File: config.mk
export PLATFORM = ihp-sg13g2
export DESIGN_NAME = debounce_sync_flat
export DESIGN_NICKNAME = d
export VERILOG_FILES = /design/src/rtl/debounce_sync_if.sv /design/src/rtl/debounce_sync.sv /design/src/flat_wrapper.sv
export SDC_FILE = /design/constraint.sdc
export NUM_CORES = 1
export LEC_CHECK = 0
export BUFFER_PORTS_ARGS = -buffer_cell sg13g2_buf_2
export CAP_MARGIN = 20
export CORE_AREA = 18 18 81 84
export CTS_BUF_LIST = sg13g2_buf_4
export CTS_CLUSTER_SIZE = 7
export DETAILED_ROUTE_END_ITERATION = 7
export DIE_AREA = 0 0 99 102
export PLACE_DENSITY = 0.3
export SLEW_MARGIN = 10
export SYNTH_ARGS = -nofsm -noshare
export SYNTH_HDL_FRONTEND = slang
export SYNTH_SLANG_ARGS = --single-unit
File: constraint.sdc
create_clock -name clk -period 0.8 [get_ports clk]
set_input_delay 0.08 -clock clk [delete_from_list [all_inputs] [get_ports clk]]
set_output_delay 0.08 -clock clk [all_outputs]
set_load 0.01 [all_outputs]
File: src/rtl/debounce_sync_if.sv
// Level-conditioning link between a raw input source and the debounce_sync block.
// glitch_cnt exists only when DEBOUNCE_GLITCH_CNT_EN is defined.
interface debounce_sync_if #(
    parameter int GLITCH_W = 8
);
    logic signal_in;
    logic signal_out;
    logic settling;
`ifdef DEBOUNCE_GLITCH_CNT_EN
    logic [GLITCH_W-1:0] glitch_cnt;
`endif

    modport master (
        output signal_in,
        input  signal_out,
`ifdef DEBOUNCE_GLITCH_CNT_EN
        input  glitch_cnt,
`endif
        input  settling
    );

    modport slave (
        input  signal_in,
        output signal_out,
`ifdef DEBOUNCE_GLITCH_CNT_EN
        output glitch_cnt,
`endif
        output settling
    );
endinterface

File: src/rtl/debounce_sync.sv
// Two-flop synchronizer plus stability counter producing a glitch-free level.
// Optional rejected-glitch counter enabled by defining DEBOUNCE_GLITCH_CNT_EN.
//
// state   | meaning
// IDLE    | cnt == 0, output matches synchronized input or a change was just accepted
// QUALIFY | cnt != 0, synchronized input differs from output and is being timed
module debounce_sync #(
    parameter int   STABLE_CYCLES = 4,
    parameter logic RESET_VAL     = 1'b0,
    parameter int   GLITCH_W      = 8
) (
    input logic            clk,
    input logic            rst,
    debounce_sync_if.slave bus
);
    localparam int CNT_W = (STABLE_CYCLES > 1) ? $clog2(STABLE_CYCLES) : 1;
    localparam logic [CNT_W-1:0] CNT_LAST = CNT_W'(STABLE_CYCLES - 1);

    typedef enum logic {
        IDLE    = 1'b0,
        QUALIFY = 1'b1
    } state_t;

    logic             sync1;
    logic             sync2;
    logic             level;
    logic             level_nxt;
    logic [CNT_W-1:0] cnt;
    logic [CNT_W-1:0] cnt_nxt;
    logic             glitch;
    state_t           state;

    if (STABLE_CYCLES < 1 || GLITCH_W < 1) begin : g_bad_param
        $error("debounce_sync: STABLE_CYCLES and GLITCH_W must be >= 1");
    end

    always_ff @(posedge clk) begin
        if (rst) begin
            sync1 <= RESET_VAL;
            sync2 <= RESET_VAL;
            level <= RESET_VAL;
            cnt   <= '0;
        end else begin
            sync1 <= bus.signal_in;
            sync2 <= sync1;
            level <= level_nxt;
            cnt   <= cnt_nxt;
        end
    end

    // The counter itself encodes the state; the enum only names it.
    always_comb begin
        state     = (cnt != '0) ? QUALIFY : IDLE;
        level_nxt = level;
        cnt_nxt   = cnt;
        glitch    = 1'b0;
        if (sync2 != level) begin
            if (cnt == CNT_LAST) begin
                level_nxt = sync2;
                cnt_nxt   = '0;
            end else begin
                cnt_nxt = cnt + CNT_W'(1);
            end
        end else begin
            cnt_nxt = '0;
            glitch  = (state == QUALIFY);
        end
    end

    assign bus.signal_out = level;
    assign bus.settling   = (state == QUALIFY);

`ifdef DEBOUNCE_GLITCH_CNT_EN
    logic [GLITCH_W-1:0] glitch_cnt;

    // Saturates so a noisy line cannot make the count look small again.
    always_ff @(posedge clk) begin
        if (rst) begin
            glitch_cnt <= '0;
        end else if (glitch && (glitch_cnt != '1)) begin
            glitch_cnt <= glitch_cnt + GLITCH_W'(1);
        end
    end

    assign bus.glitch_cnt = glitch_cnt;
`else
    logic unused_glitch;
    assign unused_glitch = glitch;
`endif
endmodule

File: src/flat_wrapper.sv
// flat-port wrapper written by rule: the top's interface ports become plain ports
module debounce_sync_flat 
#(
    parameter int   STABLE_CYCLES = 4,
    parameter logic RESET_VAL     = 1'b0,
    parameter int   GLITCH_W      = 8
)
  (clk, rst, bus_signal_in, bus_signal_out, bus_settling);
  debounce_sync_if #(.GLITCH_W(GLITCH_W)) bus_i ();
  input logic clk;
  input logic rst;
  input wire logic [$bits(bus_i.signal_in)-1:0] bus_signal_in;
  output wire logic [$bits(bus_i.signal_out)-1:0] bus_signal_out;
  output wire logic [$bits(bus_i.settling)-1:0] bus_settling;
  assign bus_i.signal_in = bus_signal_in;
  assign bus_signal_out = bus_i.signal_out;
  assign bus_settling = bus_i.settling;
  debounce_sync #(.STABLE_CYCLES(STABLE_CYCLES), .RESET_VAL(RESET_VAL), .GLITCH_W(GLITCH_W)) u_core (.clk(clk), .rst(rst), .bus(bus_i));
endmodule
# Word-level counts from Yosys, hierarchy flattened
# Cells that the tools add are included.
[totals] wordCells=12 in_bits=3 register_bits=5 out_inout_bits=2
[op_classes] n_reduce_logical=3 eq_ne=2 muxes=1 bitwise=1 addsub=1
[op_table] op="$reduce_or 3->1" count=1
[op_table] op="$add 2x1->2 const B" count=1
[op_table] op="$eq 2x2->1 const B" count=1
[op_table] op="$reduce_and 2->1" count=1
[op_table] op="$reduce_bool 2->1" count=1
[op_table] op="$mux 1" count=1
[op_table] op="$ne 1x1->1" count=1
[op_table] op="$not 1->1" count=1

# Longest topological paths before layout
[logic_depth] word_depth=3 ltp_mapped=3

# Worst setup path after synthesis
# No wires, ideal clock.
[synth_path] path_type="reg-to-reg" start="register u_core.level (netlist: u_core.bus.signal_out)" end="register u_core.cnt[1]" required_time_ps=671 path_slack_ps=281 period_less_slack_ps=519 path_stages_with_launch=3 path_buffers=0 arrival_time_ps=389 cell_sequence="dfrbpq_1 -> xnor2_1 -> nor3_1"
[synth_via] elab_chain_len=3
[synth_rtl] element="start, declared" line_no="debounce_sync.sv:26" text="logic level;"
[synth_rtl] element="start signal, assigned" line_no="debounce_sync.sv:46" text="level <= level_nxt;"
[synth_rtl] element="$ne 1x1->1" line_no="debounce_sync.sv:57" text="if (sync2 != level) begin"
[synth_rtl] element="$not 1->1 (no line)"
[synth_rtl] element="$reduce_or 3->1 (no line)"
[synth_rtl] element="end signal, assigned" line_no="debounce_sync.sv:47" text="cnt <= cnt_nxt;"
[synth_rtl] element="end, declared" line_no="debounce_sync.sv:28" text="logic [CNT_W-1:0] cnt;"
# Every way passes these cells.
# A chain may end at the register's enable or synchronous reset.

# Final worst setup path
[layout_path] start="register u_core.cnt[0]" end="output port bus_settling"
[layout_via] elab_chain_len=2
[layout_rtl] element="$reduce_bool 2->1" line_no="debounce_sync.sv:53" text="state = (cnt != '0) ? QUALIFY : IDLE;"
[layout_rtl] element="$mux 1" line_no="debounce_sync.sv:53"
[layout_rtl] element="end, declared" line_no="flat_wrapper.sv:14" text="output wire logic [$bits(bus_i.settling)-1:0] bus_settling;"
# Every way passes these cells.

==> metrics.csv <==
metric,value,unit
part of the power in registers,60.8,%
biggest cell delay along the critical path,0.21,ns
leftover overflow at the end of global routing,0,
worst path required time,0.72,ns
WS Path Type,flip-flop to output port,
final critical-path share of the clock period,81.1,%
# diodes,0,
number of pins with negative max-slew slack in the final report,0,
proportion of synthesized chip area in sequential cells,68.2,%
biggest fanout along the worst timing path,5,
DRT iter0 DRCs,0,
max-cap viol count,0,
Layout Skew,0.00131,ns
synthesis-to-finish area growth,31.8,%
critical-path cell list,"or2_1, buf_2",
TNS Setup,0,ns
average footprint of a synthesized cell,21.1,um2
f_max,1540,MHz
Static Leak,0.220,uW
fraction of final layout cells with drive strength greater than 1,24.1,%
WL/cell,18.2,um
maximum count of clock buffers along a single path,2,
clk slew on worst S/H paths,0.03,ns
RSZ-0062 raised after global routing,false,
worst-case vdd ir drop,5.07,mV
number of input and output port buffers inserted,4,
Well Taps,0,
initial cell density of the core,8.96,%
"Slowest-stage cell, CP",sg13g2_dfrbpq_1,
largest net degree at the start of global routing,6,
total of endpoints with negative setup slack in the final report,0,
Power Internal,492,uW
switching part of the total power,13.7,%
Boundary Pins,5,
final worst path period need,0.649,ns
internal reg-to-reg setup slack,0.26,ns
vias in the first global route,138,
die outline area,10100,um2
number of max-fanout violations in the final report,0,
status,finished clean,
root buffer selected by CTS,sg13g2_buf_4,
instance count after placement with tap cells included,25,
clock network fraction of total power,36.7,%
y dimension of the die,102,um
synthesized flop and latch total,5,
PnR worst setup slack,0.151,ns
placeable core region,4010,um2
CTS sink count,5,
net switching power of the design,78.0,uW
critical path data arrival time,0.57,ns
placement row count,17,
CP startpoint kind,flip-flop,
CTS Buf Count,3,
fin cells,29,
slew of the pin with the lowest slew margin,0.0989,ns
count of vias placed by the detailed router,127,
"wirelength, routed",528,um
number of warning messages in the yosys log,1,
antenna violations before repair,0,
unique cell type count in the Yosys netlist,9,
Post-Syn Instances,17,
Post-CTS Resized,0,
vias per std cell,4.38,
first-pass iteration count of the detailed router,1,
GRT Util Overall,0.970,%
drt drc,0,
weighted congestion at the end of routability-driven global placement,0.479,
Filler cells,309,
"Clk Latency, worst-skew pair",0.16,ns
first-pass GRT wire length,820,um
slew margin rel.,96.1,%
Worst Hold Class,input port to flip-flop,
kind of capture point of the worst setup path,output port,
count of final hold-check violations,0,
Netlist Area Pre-Place,359,um2
power density normalized to cell area,1200,nW/um2
buffer count from post-CTS setup fixing,0,
hold buffer count at CTS,0,
number of nets in the layout,33,
antenna-violating nets left,0,
Max H-tree Level,1,
TritonCTS clock tree,built,
die width,99,um
combinational fraction of design power,2.5,%
worst-case setup slack after placement,0.275,ns
[layout by cell type, fill, tap and decap left out, drive strengths merged]
cell and n:
xnor2 2, buf 7, or2 1, inv 1
nor2b 2, a21oi 1, nand2 2, nor3 2
tiehi 5, nand3 1, dfrbpq 5
[flip-flops by register name, indices dropped and copies added (netlist names)]
signal and count:
u_core.cnt 2, u_core.sync2 1, u_core.bus.signal_out 1, u_core.sync1 1
[path summary, 6_finish.rpt]
| kind | start | to | cells past startpoint |
|---|---|---|---|
| setup / recovery | u_core.cnt[0]$_SDFF_PP0_ | bus_settling | 2 |
| setup reg to reg | u_core.bus.signal_out$_SDFFE_PP0P_ | u_core.cnt[0]$_SDFF_PP0_ | 2 |
| hold reg to reg | u_core.sync1$_SDFF_PP0_ | u_core.sync2$_SDFF_PP0_ | 1 |
| hold / removal | rst | u_core.sync1$_SDFF_PP0_ | 2 |
[cell type report]
class	count	area, um2	share of cell area, %
clock buffer	3	43.5	9.20
clock inverter	1	5.44	1.15
multi-input combinational	11	107	22.6
sequential	5	245	51.7
tie	5	36.3	7.66
timing repair buffer	4	36.3	7.66
[worst max-delay path, delay by kind of cell, from the launching register on]
family / cells / cell delay (ns)
DFF: 1 / 0.21
and+or+nand+nor: 1 / 0.12
buffers and inverters: 1 / 0.08
[synth_stat cells]
library cell | n | area, um2
sg13g2_a21oi_1 | 1 | 9.07
sg13g2_dfrbpq_1 | 5 | 245
sg13g2_nand2_1 | 2 | 14.5
sg13g2_nand3_1 | 1 | 9.07
sg13g2_nor2b_1 | 2 | 18.1
sg13g2_nor3_1 | 2 | 18.1
sg13g2_or2_1 | 1 | 9.07
sg13g2_tiehi | 1 | 7.26
sg13g2_xnor2_1 | 2 | 29.0
[kinds of logic (layout without fill, tap and decap cells)]
logic type / count (synthesis) / count (layout) / share of synthesized area (%)
buf+inv: 0 / 8 / 0
simple gates: 8 / 8 / 19.2
other cells: 1 / 5 / 2.02
compound gates: 1 / 1 / 2.53
flops: 5 / 5 / 68.2
xor+xnor: 2 / 2 / 8.08
[power by group through the flow]
stage | Clock (uW) | Sequential (uW) | Combinational [uW]
after floorplan | 0 | 349 | 7.53
after global placement | 0 | 350 | 14.0
after detailed placement | 0 | 350 | 13.9
after CTS | 218 | 347 | 14.0
after global routing | 237 | 347 | 15.9
final | 209 | 347 | 14.0
[metal layers]
metal | GRT usage [%] | up-vias | wire [um] | part of all wire, %
Metal3 | 2.16 | 0 | 298 | 56
Metal1 | - | 78 | - | -
Metal2 | 1.65 | 49 | 230 | 44
Metal5 | 0 | - | 0 | 0
Metal4 | 0 | 0 | 0 | 0
[per-stage QoR]
step	utilization [%]	hold slack, ns	power (uW)	instance area (um2)
detailed placement	10.6	0.234	364	425
global route	11.8	0.0658	600	474
global placement	10.6	0.234	364	425
CTS	11.8	0.0686	578	474
floorplan	-	0.133	357	388
finish	11.8	0.0688	570	474
(Power assumes the default switching activity.)
